--- config.mk ---
export PLATFORM = asap7
export DESIGN_NAME = wb_axi4lite_master
export DESIGN_NICKNAME = d
export VERILOG_FILES = /design/src/rtl/wb_axi4lite_master.sv
export SDC_FILE = /design/constraint.sdc
export NUM_CORES = 1
export LEC_CHECK = 0
export ABC_AREA = 0
export ABC_CLOCK_PERIOD_IN_PS = 260
export BUFFER_PORTS_ARGS = -buffer_cell BUFx3_ASAP7_75t_R
export CAP_MARGIN = 20
export CORE_ASPECT_RATIO = 0.5
export CORE_MARGIN = 1
export CORE_UTILIZATION = 35
export CORNER = BC
export CTS_CLUSTER_SIZE = 16
export DETAILED_ROUTE_END_ITERATION = 7
export PLACE_DENSITY = 0.63
export SLEW_MARGIN = 20
export SYNTH_ARGS = -nofsm -noshare
export SYNTH_HDL_FRONTEND = slang
export SYNTH_SLANG_ARGS = --single-unit
--- constraint.sdc ---
# times in ps, capacitances in fF
create_clock -name clk_i -period 260 [get_ports clk_i]
set_input_delay 26 -clock clk_i [delete_from_list [all_inputs] [get_ports clk_i]]
set_output_delay 26 -clock clk_i [all_outputs]
set_load 2 [all_outputs]
--- src/rtl/wb_axi4lite_master.sv ---
// wb_axi4lite_master: pipelined Wishbone slave bridging single transfers onto an AXI4-Lite master
module wb_axi4lite_master #(
   parameter int ADDR_WIDTH = 32,
   parameter int TIMEOUT    = 255
) (
   input  logic                  clk_i,
   input  logic                  rst_i,
   input  logic                  wb_cyc_i,
   input  logic                  wb_stb_i,
   input  logic                  wb_we_i,
   input  logic [ADDR_WIDTH-1:0] wb_adr_i,
   input  logic [3:0]            wb_sel_i,
   input  logic [31:0]           wb_dat_i,
   output logic                  wb_ack_o,
   output logic                  wb_err_o,
   output logic                  wb_stall_o,
   output logic [31:0]           wb_dat_o,
   output logic                  awvalid,
   input  logic                  awready,
   output logic [ADDR_WIDTH-1:0] awaddr,
   output logic [2:0]            awprot,
   output logic                  wvalid,
   input  logic                  wready,
   output logic [31:0]           wdata,
   output logic [3:0]            wstrb,
   input  logic                  bvalid,
   output logic                  bready,
   input  logic [1:0]            bresp,
   output logic                  arvalid,
   input  logic                  arready,
   output logic [ADDR_WIDTH-1:0] araddr,
   output logic [2:0]            arprot,
   input  logic                  rvalid,
   output logic                  rready,
   input  logic [31:0]           rdata,
   input  logic [1:0]            rresp
);
   typedef enum logic [2:0] {IDLE, WRITE, WRESP, READ, RRESP, DRAIN} state_t;
   localparam int TW = TIMEOUT > 1 ? $clog2(TIMEOUT + 1) : 1;
   state_t state, state_d;
   logic [ADDR_WIDTH-1:0] addr, addr_d;
   logic [31:0] wdata_d, dat_d;
   logic [3:0] wstrb_d;
   logic awvalid_d, wvalid_d, arvalid_d, bready_d, rready_d, ack_d, err_d;
   logic abort, abort_d, live, timed_out;
   logic [TW-1:0] timer, timer_d;
   assign awaddr = addr;
   assign araddr = addr;
   assign awprot = 3'b000;
   assign arprot = 3'b000;
   assign wb_stall_o = (state != IDLE) | wb_ack_o | wb_err_o;
   assign live = ~abort & wb_cyc_i;
   assign timed_out = (TIMEOUT > 0) && (timer == TW'(TIMEOUT - 1));
   // next-state and next-output decode; abort remembers a dropped cycle so the response is swallowed
   always_comb begin
      state_d   = state;
      addr_d    = addr;
      wdata_d   = wdata;
      wstrb_d   = wstrb;
      awvalid_d = awvalid;
      wvalid_d  = wvalid;
      arvalid_d = arvalid;
      bready_d  = bready;
      rready_d  = rready;
      ack_d     = 1'b0;
      err_d     = 1'b0;
      dat_d     = wb_dat_o;
      timer_d   = (&timer) ? timer : timer + 1'b1;
      abort_d   = (state != IDLE) & (abort | ~wb_cyc_i);
      case (state)
         IDLE: if (wb_cyc_i & wb_stb_i & ~wb_ack_o & ~wb_err_o) begin
            addr_d    = wb_adr_i;
            wdata_d   = wb_we_i ? wb_dat_i : wdata;
            wstrb_d   = wb_we_i ? wb_sel_i : wstrb;
            awvalid_d = wb_we_i;
            wvalid_d  = wb_we_i;
            arvalid_d = ~wb_we_i;
            state_d   = wb_we_i ? WRITE : READ;
         end
         WRITE: begin
            awvalid_d = awvalid & ~awready;
            wvalid_d  = wvalid & ~wready;
            if (~awvalid_d & ~wvalid_d) begin
               bready_d = 1'b1;
               timer_d  = '0;
               state_d  = WRESP;
            end
         end
         READ: if (arready) begin
            arvalid_d = 1'b0;
            rready_d  = 1'b1;
            timer_d   = '0;
            state_d   = RRESP;
         end
         WRESP: if (bvalid) begin
            bready_d = 1'b0;
            ack_d    = live & (bresp == 2'b00);
            err_d    = live & (bresp != 2'b00);
            state_d  = IDLE;
         end else if (timed_out) begin
            err_d   = live;
            state_d = DRAIN;
         end
         RRESP: if (rvalid) begin
            rready_d = 1'b0;
            dat_d    = rdata;
            ack_d    = live & (rresp == 2'b00);
            err_d    = live & (rresp != 2'b00);
            state_d  = IDLE;
         end else if (timed_out) begin
            err_d   = live;
            state_d = DRAIN;
         end
         DRAIN: if ((bready & bvalid) | (rready & rvalid)) begin
            bready_d = 1'b0;
            rready_d = 1'b0;
            state_d  = IDLE;
         end
         default: state_d = IDLE;
      endcase
   end
   // state and registered outputs
   always_ff @(posedge clk_i) begin
      if (rst_i) begin
         state    <= IDLE;
         addr     <= '0;
         wdata    <= '0;
         wstrb    <= '0;
         awvalid  <= 1'b0;
         wvalid   <= 1'b0;
         arvalid  <= 1'b0;
         bready   <= 1'b0;
         rready   <= 1'b0;
         wb_ack_o <= 1'b0;
         wb_err_o <= 1'b0;
         wb_dat_o <= '0;
         timer    <= '0;
         abort    <= 1'b0;
      end else begin
         state    <= state_d;
         addr     <= addr_d;
         wdata    <= wdata_d;
         wstrb    <= wstrb_d;
         awvalid  <= awvalid_d;
         wvalid   <= wvalid_d;
         arvalid  <= arvalid_d;
         bready   <= bready_d;
         rready   <= rready_d;
         wb_ack_o <= ack_d;
         wb_err_o <= err_d;
         wb_dat_o <= dat_d;
         timer    <= timer_d;
         abort    <= abort_d;
      end
   end
endmodule

Word level (Yosys, flattened, before mapping)
Cells that the tools add are included.
Cells by class
  add/sub/neg operators: 1
  equality and inequality tests: 12
  muxes and demuxes: 33
  bitwise operators: 27
  reductions and logical operators: 19
Operators by type and width (number)
  $mux 8: 3
  $mux 3: 7
  $pmux 3 s6: 1
  $pmux 8 s2: 1
  $and 1x1->1: 14
  $mux 1: 13
  $ne 2x2->1 const B: 6
  $reduce_and 4->1: 3
  $pmux 1 s2: 5
  $not 1->1: 9
  $reduce_bool 3->1: 3
  $add 8x1->8 const B: 1
  $eq 8x8->1 const B: 1
  $reduce_and 8->1: 1
  $reduce_bool 2->1: 4
  $eq 3x2->1 const B: 2
  $eq 3x3->1 const B: 2
  $pmux 1 s3: 2
  $reduce_and 2->1: 3
  $reduce_and 3->1: 2
  $logic_not 2->1: 2
  $or 1x1->1: 4
  $eq 3x1->1 const B: 1
  $logic_not 3->1: 1
  $mux 2: 1
Word-level totals
  register bits: 119
  input bits: 114
  output and inout port bits: 146
  word-level logic and storage cells: 106

Longest topological paths before layout
Gate-level depths: netlist of run 1.
  depth in word-level cells: 6
  mapped depth: 7
  gate-level depth less buffers: 5

Worst setup path after synthesis of run 1
Ideal clock, no wire load.
  path type: reg-to-reg
  start point: register timer[4]
  end point: register state[2]
  library setup time: 15.0 ps
  data arrival time: 179.6 ps
  required time: 245.0 ps
  setup slack: 65.4 ps
  stages on the path, launching flop included: 6
  buffers on the path: 0
  clock period less this slack: 194.6 ps
  cells stage by stage: DFFHQNx1 -> OR4x1 -> OR5x1 -> OA211x2 -> OR4x1 -> AOI21x1
On the way
  word-level cells in the longest chain between the ends: 4
  elaborated cells between the ends (all ways): 5
  classes of those cells: 1 x eq/ne; 4 x mux
Ends and longest elaborated chain
  from (decl): line 46  | logic [TW-1:0] timer, timer_d;
  from (signal assigned): line 152  | timer <= timer_d;
  $eq 8x8->1 (*): line 53  | assign timed_out = (TIMEOUT > 0) && (timer == TW'(TIMEOUT - 1));
  $mux 3 (*)
  $mux 3, on equally long branches
  $pmux 3 s6 (*)
  to (signal assigned): line 140  | state <= state_d;
  to (decl): line 40  | state_t state, state_d;
Mark *: on every way between the ends. The rest lies on a longest branch, timed or not.
A chain may end at the register's enable or synchronous reset.

Final worst setup path of run 1
  start point: register state[2]
  end point: output wb_stall_o
On the way
  word-level cells in the longest chain between the ends: 3
Ends and longest elaborated chain
  $reduce_bool 3->1: line 51  | assign wb_stall_o = (state != IDLE) | wb_ack_o | wb_err_o;
  $or 1x1->1 (2 in a row): line 51
  to (decl): line 16  | output logic wb_stall_o,
No other way between the ends.

==> results of run 1 <==
==> tightest hold or removal path: cells and delay by family <==
family                 cells  cell delay, ps
AOI/OAI and AO/OA          1               9
buffers and inverters      2              23
and+or+nand+nor            1              16
==> report_power, final <==
| group | total (mW) | leakage (nW) | internal (mW) | switching (mW) |
|---|---|---|---|---|
| logic | 0.827 | 57.1 | 0.446 | 0.381 |
| registers | 0.860 | 19.5 | 0.825 | 0.0345 |
| clock network | 0.785 | 4.56 | 0.509 | 0.276 |
| total | 2.47 | 81.2 | 1.78 | 0.691 |
==> synth_stat cells <==
| master | count |
|---|---|
| INVx1 | 121 |
| DFFHQNx1 | 119 |
| OA211x2 | 106 |
| AO21x1 | 75 |
| BUFx2 | 75 |
| OR2x2 | 35 |
| OR3x1 | 11 |
| NOR2x1 | 8 |
| AND3x1 | 7 |
| NAND2x1 | 7 |
| OA21x2 | 7 |
| AOI21x1 | 6 |
| AND2x2 | 5 |
| OR4x1 | 5 |
| OAI21x1 | 4 |
| AND4x1 | 3 |
| BUFx3 | 3 |
| OR3x2 | 3 |
| XOR2x2 | 3 |
| BUFx4f | 2 |
| BUFx6f | 2 |
| INVx2 | 2 |
| OAI22x1 | 2 |
| AND5x1 | 1 |
| AO22x1 | 1 |
| AOI211x1 | 1 |
| AOI22x1 | 1 |
| INVx5 | 1 |
| NAND2x2 | 1 |
| OA222x2 | 1 |
| OR2x4 | 1 |
| OR3x4 | 1 |
| OR5x1 | 1 |
| TIELOx1 | 1 |
==> stage by stage <==
step / util [%] / hold WS [ps]
floorplan: - / 27.1
global placement: 45.1 / 39.8
detailed placement: 45.1 / 39.7
CTS: 53.5 / 0.0359
global route: 53.7 / 2.39
finish: 53.7 / 3.54
==> cell families after synthesis <==
kind of cell / count (synthesis)
flip-flops: 119
other: 1
AND/OR/NAND/NOR: 89
buffers and inverters: 206
XOR/XNOR: 3
AO/OA/AOI/OAI: 204
==> layer usage <==
layer	GRT usage, %	routed length (um)	part of all wire [%]	up-vias
M6	0	0	0	0
M4	2.73	151	7.1	228
M1	-	-	-	2811
M2	18.1	754	35	3590
M5	4.96	207	9.7	0
M7	0	0	0	-
M3	18.6	1020	48	466
==> timing repair <==
item                                    in CTS  in global routing
gates resized for setup                      2                  2
hold buffers                               181                  4
pin swaps                                    0                  0
endpoints found under the setup margin       1                  1
gates cloned                                 0                  0
endpoints found under the hold margin      104                  4
==> sequential cells by signal, summed over array words and instances (netlist names), 3 cells and up <==
name,flops
state,3
wb_dat_o,32
timer,8
wdata,32
araddr,32
wstrb,4
==> cell type report <==
| type | count | area [um^2] | share of cell area, % |
|---|---|---|---|
| tap | 76 | 2.22 | 1.92 |
| tie | 6 | 0.262 | 0.228 |
| timing repair buffer | 453 | 37.2 | 32.3 |
| sequential | 119 | 34.7 | 30.2 |
| inverter | 124 | 5.53 | 4.80 |
| clock buffer | 26 | 4.84 | 4.20 |
| multi-input combinational | 296 | 30.3 | 26.4 |
| clock inverter | 1 | 0.0729 | 0.0633 |
==> final timing paths <==
check | cells past startpoint | slack (ps) | end
max reg2reg | 7 | 35 | wb_ack_o$_SDFF_PP0_
min reg2reg | 2 | 47 | bready$_SDFFE_PP0P_
min | 4 | 4 | state[1]$_SDFFE_PP0P_
max | 5 | 14 | wb_stall_o
==> metrics.log, run 1 <==
[metrics] final RePlAce weighted congestion: 0.551
[metrics] signal arrival time at the worst endpoint: around 220 ps
[metrics] setup repair bufs after CTS: 0
[metrics] post-synthesis area per instance: 0.124 um^2
[metrics] most common cell after layout, fill and taps aside: BUFx3
[metrics] total length of routed wires: roughly 2100 um
[metrics] final hold violations: 0
[metrics] number of DRC markers after the initial detailed-route iteration: roughly 170
[metrics] DIE HEIGHT: between 10 and 15 um
[metrics] minimum clock period: 246 ps
[metrics] area of the placeable core: between 200 and 250 um^2
[metrics] most area-hungry cell type in the Yosys netlist: DFFHQNx1
[metrics] Rel. slew slack: 75.3%
[metrics] Initial Utilization: between 30% and 40%
[metrics] post-synthesis xor/xnor area fraction: less than 1%
[metrics] Final #Nets: between 1000 and 1500
[metrics] number of cells after detailed placement: slightly below 900
[metrics] number of maximum-capacitance violations: 0
[metrics] Setup Crit Path Kind: reg2out
[metrics] highest ir drop seen on vdd: ~7400 uV
[metrics] setup repair after global routing missed its margin: no
[metrics] synth top area cells: DFFHQNx1 45%, OA211x2 16%, AO21x1 8.5%
[metrics] Clock Root Buffer: BUFx4
[metrics] via count of the first global-routing pass: about 7000
[metrics] latest clock arrival within the worst-skew pair: between 60 and 70 ps
[metrics] crit end category: output port
[metrics] average wire per standard cell: 1.93 um
[metrics] die area: ~290 um^2
[metrics] clock slew at the register clock pins of the worst setup and hold paths: 10 ps
[metrics] status: completed
[metrics] synthesized-area fraction occupied by and/or/nand/nor cells: between 10% and 20%
[metrics] Top cell by count, worst path: AND3x1
[metrics] ant diodes: 0
[metrics] startpoint of the worst-slack reg-to-reg timing path: state[2]$_SDFFE_PP0P_
[metrics] total of flip-flops plus latches after synthesis: 119
[metrics] Worst Path Max Fanout: 32
[metrics] Slowest-stage cell, CP: DFFHQNx2
[metrics] sequence of cells on the critical path: AND3x1, BUFx6f, AND3x1, INVx1, BUFx3
[metrics] die boundary width: around 23 um
[metrics] CTS Buf Count: 17
[metrics] final count of negative-setup-slack endpoints: 0
[metrics] global routing usage summed across all routing layers: under 10%
[metrics] maximum clock rate: between 4 and 5 GHz
[metrics] CP Launch Type: flop
[metrics] first-pass GRT wire length: approximately 3300 um
[metrics] Syn-to-layout area delta: 49.8%
[metrics] final sum of negative setup slack: 0 ps
[metrics] fill cell total of the finished layout: approximately 1100
[metrics] worst path required time: around 230 ps
[metrics] worst hold path startpoint: arready
[metrics] leakage: 81.2 nW
[metrics] synthesized-area fraction occupied by adder cells: 0%
[metrics] cell area after placement: 96.7 um^2
[metrics] fraction of layout cells with a size suffix above 1: approximately 63%
[metrics] number of non-filler instances in the completed layout: approximately 1100
[metrics] fraction of post-synthesis cell area in the top cell type by area: 45.2%
[metrics] total power: approximately 2.5 mW
[metrics] most frequent cells in the layout: 264 x BUFx3, 186 x BUFx2, 120 x INVx1
[metrics] cell area after layout: between 100 and 150 um^2
[metrics] pin count of the biggest net entering global routing: between 50 and 60
[metrics] buffering stage count on the worst path with inverters included: 3
[metrics] count of clock tree sinks: 119
[metrics] total via count after detailed routing: slightly above 7000
[metrics] type of the tightest min-delay check: in2reg
[metrics] ANT nets after route: 0
[metrics] distinct cell type count after synthesis: 34
[metrics] htree depth: 4
[metrics] iteration count of the initial detailed-routing pass: 4
[metrics] minimum setup slack in the final design: between 10 and 15 ps
[metrics] Core Rows: 38
[metrics] Clock Path Buffers: 2
[metrics] number of max-slew violations in the final report: 0
[metrics] worst slew pin tran: between 70 and 80 ps
[metrics] first element of the critical path: state[2]$_SDFFE_PP0P_
[metrics] critical path's largest stage delay: about 54 ps
[metrics] number of synthesis warnings: 1
[metrics] worst setup timing slack at the placement stage: about 49 ps
[metrics] clock tree skew after final layout: roughly 3.2 ps
[metrics] Mapped Cells: approximately 620
[metrics] half-perimeter wire length after placement: 1500 um
[metrics] sequential fraction of the synthesis area: 45.2%
[metrics] grt ovf: 0
[metrics] Period Utilization, post-route: between 90% and 100%
[metrics] via/cell ratio: 6.44
[metrics] Cell Pwr Density: between 20000 and 25000 nW/um^2
[metrics] family of cells with the greatest summed delay on the critical path: simple AND/OR/NAND/NOR gates
[metrics] count of buffers from port buffering: 253
[metrics] detailed-route DRC error count: 0
[metrics] fraction of the mapped netlist area in compound gates: between 20 and 30%
[metrics] I/O pin count: 260
[metrics] largest family of logic cells by synthesized area: compound AO/OA/AOI/OAI gates
[metrics] synthesized area: between 70 and 80 um^2
[metrics] clock tree from TritonCTS: built
No activity file was read; power rests on OpenSTA's default activity.
==> run 2, diff against run 1 <==
- CORE_UTILIZATION: 35 -> 49
- PLACE_DENSITY: 0.63 -> 0.83
- TNS_END_PERCENT: default -> 100
==> run 2 against run 1 <==
Net effect:
- clock power is 19% higher
- final area is 0.48% higher
- register-to-register slack better by 12 ps
- via count is 1.9% higher
- sequential share of layout area is 0.12 points lower
- non-clock buffer count is 6 lower
- hold slack worse by 1.9 ps
- count of clock-buffer cells in the layout is 4 lower
- cell count is 1.3% lower
- sequential power is 0.7% higher
==> metrics.log, run 2 (synthesis gave the netlist of run 1 again) <==
[metrics] status: completed
[metrics] Cell Pwr Density: 22700 nW/um^2 (+5.7%)
[metrics] Final #Nets: 1125 (-0.53%)
[metrics] first element of the critical path: state[1]$_SDFFE_PP0P_
[metrics] destination of the critical timing path: wb_stall_o
[metrics] type of the tightest min-delay check: in2reg
[metrics] pin count of the biggest net entering global routing: 103 (+81%)
[metrics] minimum clock period: 252 ps (+5.37 ps)
[metrics] Syn-to-layout area delta: 50.5%
[metrics] DRT M2 WL: 688 um (-8.8%)
[metrics] final hold violations: 0 (unchanged)
[metrics] total length of routed wires: 2170 um (+1.7%)
[metrics] CTS Buf Count: 17 (unchanged)
[metrics] crit end category: output port
[metrics] most frequent cells in the layout: 265 x BUFx3, 179 x BUFx2, 120 x INVx1
[metrics] Worst path depth: 5 (unchanged)
[metrics] Rel. slew slack: 46.3% (-29 points)
[metrics] M3 layer wire length in the routed design: 1080 um (+6.1%)
[metrics] fraction of layout cells with a size suffix above 1: 63.3% (+0.12 points)
[metrics] ant diodes: 0 (unchanged)
[metrics] worst setup timing slack at the placement stage: 48.1 ps (-0.947 ps)
[metrics] maximum clock rate: 3.97 GHz (-2.1%)
[metrics] Initial Utilization: 50.4% (+15 points)
[metrics] total via count after detailed routing: 7230 (+1.9%)
[metrics] capture point of the worst reg-to-reg path: wdata[5]$_SDFFE_PP0P_
[metrics] number of DRC markers after the initial detailed-route iteration: 223 (+34%)
[metrics] clock slew at the register clock pins of the worst setup and hold paths: 12 ps (about the same)
[metrics] Core Rows: 32 (-16%)
[metrics] global routing usage summed across all routing layers: 11.8% (+2.8 points)
[metrics] via count of the first global-routing pass: 6946 (-0.94%)
[metrics] latest clock arrival within the worst-skew pair: 61 ps (about the same)
[metrics] cell area after placement: 96.3 um^2 (-0.42%)
[metrics] count of clock tree sinks: 119 (unchanged)
[metrics] first-pass GRT wire length: 3300 um (-0.96%)
[metrics] Clock Root Buffer: BUFx4
[metrics] number of maximum-capacitance violations: 0 (unchanged)
[metrics] htree depth: 4 (unchanged)
[metrics] Worst Path Max Fanout: 33 (+3.1%)
[metrics] path depth of the worst reg2reg path: 5 (-2)
[metrics] number of cells after detailed placement: 877 (-1.3%)
[metrics] DIE HEIGHT: 10.9 um (-13%)
[metrics] sequence of cells on the critical path: AND3x1, BUFx4f, AND3x1, INVx1, BUFx3
[metrics] buffering stage count on the worst path with inverters included: 3 (unchanged)
[metrics] I/O pin count: 260 (unchanged)
[metrics] setup repair after global routing missed its margin: no
[metrics] count of buffers from port buffering: 253 (unchanged)
[metrics] detailed-route DRC error count: 0 (unchanged)
[metrics] grt ovf: 0 (unchanged)
[metrics] area of the placeable core: 153 um^2 (-29%)
[metrics] via/cell ratio: 6.65 (+3.2%)
[metrics] number of max-slew violations in the final report: 0 (unchanged)
[metrics] M4 layer wire length in the routed design: 219 um (+45%)
[metrics] leakage: 82.1 nW (+1.1%)
[metrics] startpoint of the worst-slack reg-to-reg timing path: state[1]$_SDFFE_PP0P_
[metrics] critical path's largest stage delay: 54 ps (about the same)
[metrics] final count of negative-setup-slack endpoints: 0 (unchanged)
[metrics] clock tree skew after final layout: 4.41 ps (+1.20 ps)
[metrics] highest ir drop seen on vdd: 9730 uV (+32%)
[metrics] final sum of negative setup slack: 0 ps (unchanged)
[metrics] CP Launch Type: flop
[metrics] Clock Path Buffers: 2 (unchanged)
[metrics] Period Utilization, post-route: 96.8% (+2.1 points)
[metrics] average wire per standard cell: 1.99 um (+3.0%)
[metrics] ANT nets after route: 0 (unchanged)
[metrics] signal arrival time at the worst endpoint: 226 ps (+5 ps)
[metrics] Register-to-Register Setup Slack: 47 ps (+12 ps)
[metrics] die boundary width: 19.7 um (-14%)
[metrics] number of non-filler instances in the completed layout: 1087 (-1.3%)
[metrics] cell area after layout: 116 um^2 (+0.48%)
[metrics] Top cell by count, worst path: AND3x1
[metrics] most common cell after layout, fill and taps aside: BUFx3
[metrics] Slowest-stage cell, CP: DFFHQNx2
[metrics] die area: 214 um^2 (-25%)
[metrics] minimum setup slack in the final design: 8.41 ps (-5.37 ps)
[metrics] half-perimeter wire length after placement: 1420 um (-4.9%)
[metrics] fill cell total of the finished layout: 634 (-41%)
[metrics] final RePlAce weighted congestion: 0.574 (+4.2%)
[metrics] worst path required time: 234 ps (about the same)
[metrics] Setup Crit Path Kind: reg2out
[metrics] iteration count of the initial detailed-routing pass: 4 (unchanged)
[metrics] clock tree from TritonCTS: built
[metrics] worst slew pin tran: 172 ps (+92.8 ps)
[metrics] family of cells with the greatest summed delay on the critical path: simple AND/OR/NAND/NOR gates
-- run 2: through the flow --
step	power, mW	hold WS [ps]	util [%]
after floorplan	1.44	27.1	-
after global placement	1.62	39.9	63.1
after detailed placement	1.63	40.1	63.1
after CTS	2.61	0.0164	75.0
after global routing	2.68	0.0481	75.8
final	2.62	1.59	75.8
-- run 2: layer usage --
metal | vias to the layer above | GRT usage [%] | part of all wire (%)
M7 | - | 0 | 0
M4 | 204 | 3.49 | 10
M5 | 0 | 6.42 | 8.3
M1 | 2803 | - | -
M3 | 550 | 25.1 | 50
M2 | 3673 | 22.8 | 32
M6 | 0 | 0 | 0
-- run 2: layout make-up --
cell class	count	area, um^2	area share (%)
Timing Repair Buffer	447	36.6	31.7
Sequential cell	119	34.7	30.0
Multi-Input combinational cell	296	30.3	26.2
Inverter	124	5.53	4.78
Clock buffer	22	5.23	4.52
Tap cell	64	1.87	1.61
Clock inverter	9	1.08	0.933
Tie cell	6	0.262	0.227
-- run 2: report_power, final --
part	switching (mW)	internal (mW)	leakage, nW	total, mW
combinational	0.381	0.441	56.7	0.822
sequential	0.0405	0.825	19.6	0.866
clock	0.336	0.600	5.79	0.936
total	0.758	1.87	82.1	2.62
-- run 2: timing repair --
item,CTS,global route
setup buffers,0,0
endpoints found under the setup margin,1,1
hold buffers,163,16
endpoints found under the hold margin,88,16
cloned,0,0
resized for setup,1,3
-- run 2: worst min path at each step --
stage | end | cells after the start | from | slack, ps
2_1_floorplan | abort$_SDFF_PP0_ | 1 | wb_cyc_i | 27
3_3_place_gp | abort$_SDFF_PP0_ | 1 | abort$_SDFF_PP0_ | 40
3_5_place_dp | abort$_SDFF_PP0_ | 1 | abort$_SDFF_PP0_ | 40
4_1_cts | wb_dat_o[15]$_SDFFE_PP0P_ | 3 | rdata[15] | 0.02
5_1_grt | wb_dat_o[5]$_SDFFE_PP0P_ | 3 | rdata[5] | 0.05
6_report | wb_dat_o[5]$_SDFFE_PP0P_ | 3 | rdata[5] | 2
-- run 2: worst min-delay path: stages --
cell and delay (ps):
BUFx3 10, OR2x2 15, OA211x2 23
==> run 3, diff against run 2 <==
- CELL_PAD_IN_SITES_DETAIL_PLACEMENT: default -> 0
- CELL_PAD_IN_SITES_GLOBAL_PLACEMENT: default -> 1
- CORE_MARGIN: 1 -> 0.75
- CORE_UTILIZATION: 49 -> 37
- PLACE_DENSITY: 0.83 -> 0.84
==> run 3 against run 2 <==
Net effect:
- worst setup slack improved by 7.9 ps
- count of clock-buffer cells in the layout rose by 8
- core utilization fell by 19 points
- final area rose by 0.33%
- sequential share of layout area fell by 0.12 points
- register-to-register slack got worse by 8 ps
- largest cell class unchanged
==> metrics.log, run 3 (synthesis gave the netlist of run 1 again) <==
[metrics] clock tree skew after final layout: 4.24 ps (-0.170 ps)
[metrics] final sum of negative setup slack: 0 ps (unchanged)
[metrics] Core Rows: 37 (+16%)
[metrics] first-pass GRT wire length: 3210 um (-2.8%)
[metrics] worst slew pin tran: 83.7 ps (-88.2 ps)
[metrics] ant diodes: 0 (unchanged)
[metrics] footprint of the multi-input gates: 30.3 um^2 (unchanged)
[metrics] via/cell ratio: 6.37 (-4.2%)
[metrics] half-perimeter wire length after placement: 1400 um (-1.8%)
[metrics] WHS: 4.70 ps (+3.11 ps)
[metrics] worst path required time: 234 ps (about the same)
[metrics] htree depth: 4 (unchanged)
[metrics] cell area after placement: 96.5 um^2 (+0.27%)
[metrics] grt ovf: 0 (unchanged)
[metrics] Cell Pwr Density: 22300 nW/um^2 (-1.7%)
[metrics] maximum clock rate: 4.10 GHz (+3.2%)
[metrics] global routing usage summed across all routing layers: 9.57% (-2.3 points)
[metrics] Clock Path Buffers: 2 (unchanged)
[metrics] setup repair after global routing missed its margin: no
[metrics] number of maximum-capacitance violations: 0 (unchanged)
[metrics] Hold Path Cell Cnt: 4 (+1)
[metrics] total power: 2.59 mW (-1.4%)
[metrics] CTS Buf Count: 17 (unchanged)
[metrics] final count of negative-setup-slack endpoints: 0 (unchanged)
[metrics] minimum clock period: 244 ps (-7.86 ps)
[metrics] highest ir drop seen on vdd: 7580 uV (-22%)
[metrics] type of the tightest min-delay check: in2reg
[metrics] I/O pin count: 260 (unchanged)
[metrics] cell area after layout: 116 um^2 (+0.33%)
[metrics] crit end category: output port
[metrics] Storage cell area: 34.7 um^2 (about the same)
[metrics] total length of routed wires: 2020 um (-6.8%)
[metrics] die area: 256 um^2 (+20%)
[metrics] area of the placeable core: 203 um^2 (+33%)
[metrics] CP Launch Type: flop
[metrics] Final #Nets: 1131 (+0.53%)
[metrics] iteration count of the initial detailed-routing pass: 4 (unchanged)
[metrics] Clock Root Buffer: BUFx4
[metrics] Period Utilization, post-route: 93.7% (-3.0 points)
[metrics] via count of the first global-routing pass: 7030 (+1.2%)
[metrics] status: completed
[metrics] detailed-route DRC error count: 0 (unchanged)
[metrics] clock tree from TritonCTS: built
[metrics] Rel. slew slack: 73.8% (+28 points)
[metrics] leakage: 82.1 nW (about the same)
[metrics] count of clock tree sinks: 119 (unchanged)
[metrics] Setup Crit Path Kind: reg2out
[metrics] DIE HEIGHT: 11.7 um (+7.7%)
[metrics] most common cell after layout, fill and taps aside: BUFx3
[metrics] average wire per standard cell: 1.83 um (-8.2%)
[metrics] final RePlAce weighted congestion: 0.546 (-4.9%)
[metrics] fill cell total of the finished layout: 1050 (+66%)
[metrics] signal arrival time at the worst endpoint: 218 ps (-8 ps)
[metrics] final hold violations: 0 (unchanged)
[metrics] fraction of layout cells with a size suffix above 1: 63.4% (about the same)
[metrics] die boundary width: 21.9 um (+11%)
[metrics] count of buffers from port buffering: 253 (unchanged)
[metrics] total via count after detailed routing: 7032 (-2.7%)
[metrics] number of max-slew violations in the final report: 0 (unchanged)
[metrics] latest clock arrival within the worst-skew pair: 61 ps (about the same)
[metrics] path depth of the worst reg2reg path: 8 (+3)
[metrics] Initial Utilization: 37.8% (-13 points)
[metrics] Syn-to-layout area delta: 51.0%
[metrics] most frequent cells in the layout: 264 x BUFx3, 187 x BUFx2, 120 x INVx1
[metrics] Worst Path Max Fanout: 35 (+6.1%)
[metrics] clock slew at the register clock pins of the worst setup and hold paths: 11 ps (about the same)
[metrics] number of DRC markers after the initial detailed-route iteration: 107 (-52%)
[metrics] ANT nets after route: 0 (unchanged)
[metrics] pin count of the biggest net entering global routing: 41 (-60%)
[run 3: cell types whose count changed in the layout (fill, tap and decap cells not counted), sizes merged]
cell,previous run,this run
BUF,469,483
INV,132,126
CKINVDC,1,0
[run 3: layout make-up]
type / count / area share (%)
clock inverter: 2 / 0.126
tap: 74 / 1.86
tie: 6 / 0.226
timing repair buffer: 453 / 32.0
multi-input combinational: 296 / 26.1
sequential: 119 / 29.9
clock buffer: 30 / 4.99
inverter: 124 / 4.76
[run 3: routing by layer]
metal | routed length [um] | global-route usage (%) | share of wire (%)
M2 | 710 | 19.1 | 35
M3 | 972 | 19.8 | 48
M7 | 0 | 0 | 0
M5 | 167 | 4.33 | 8.3
M6 | 0 | 0 | 0
M4 | 169 | 3.58 | 8.4
[run 3: what timing repair did]
item / in CTS / in global routing
hold buffers: 182 / 3
setup endpoints to repair: 1 / 1
setup buffers: 0 / 1
resized for setup: 1 / 2
pin swaps: 0 / 0
hold endpoints to repair: 105 / 3
[run 3: stage by stage]
stage | setup slack [ps] | utilization, % | instances
after floorplan | 65.4 | - | 627
after global placement | 48.9 | 47.5 | 886
after detailed placement | 46.0 | 47.5 | 886
after CTS | 1.88 | 56.9 | 1100
after global routing | 3.68 | 57.1 | 1104
final | 16.3 | 57.1 | 1104
[run 3: critical path, stage by stage (launching register included)]
cell and delay (ps):
DFFHQNx1 52, AND3x1 31, BUFx4f 32, AND3x1 21, INVx1 6, BUFx3 14
[run 3: path summary, 6_finish.rpt]
path                    startpoint                    end  slack (ps)
max reg2reg  state[2]$_SDFFE_PP0P_    wb_ack_o$_SDFF_PP0_          40
min reg2reg    bready$_SDFFE_PP0P_    bready$_SDFFE_PP0P_          46
max          state[0]$_SDFFE_PP0P_             wb_stall_o          16
min                        arready  state[1]$_SDFFE_PP0P_           5
[run 3: report_power, final]
part	internal [mW]	switching, mW
clock network	0.610	0.300
registers	0.824	0.0364
logic	0.443	0.374
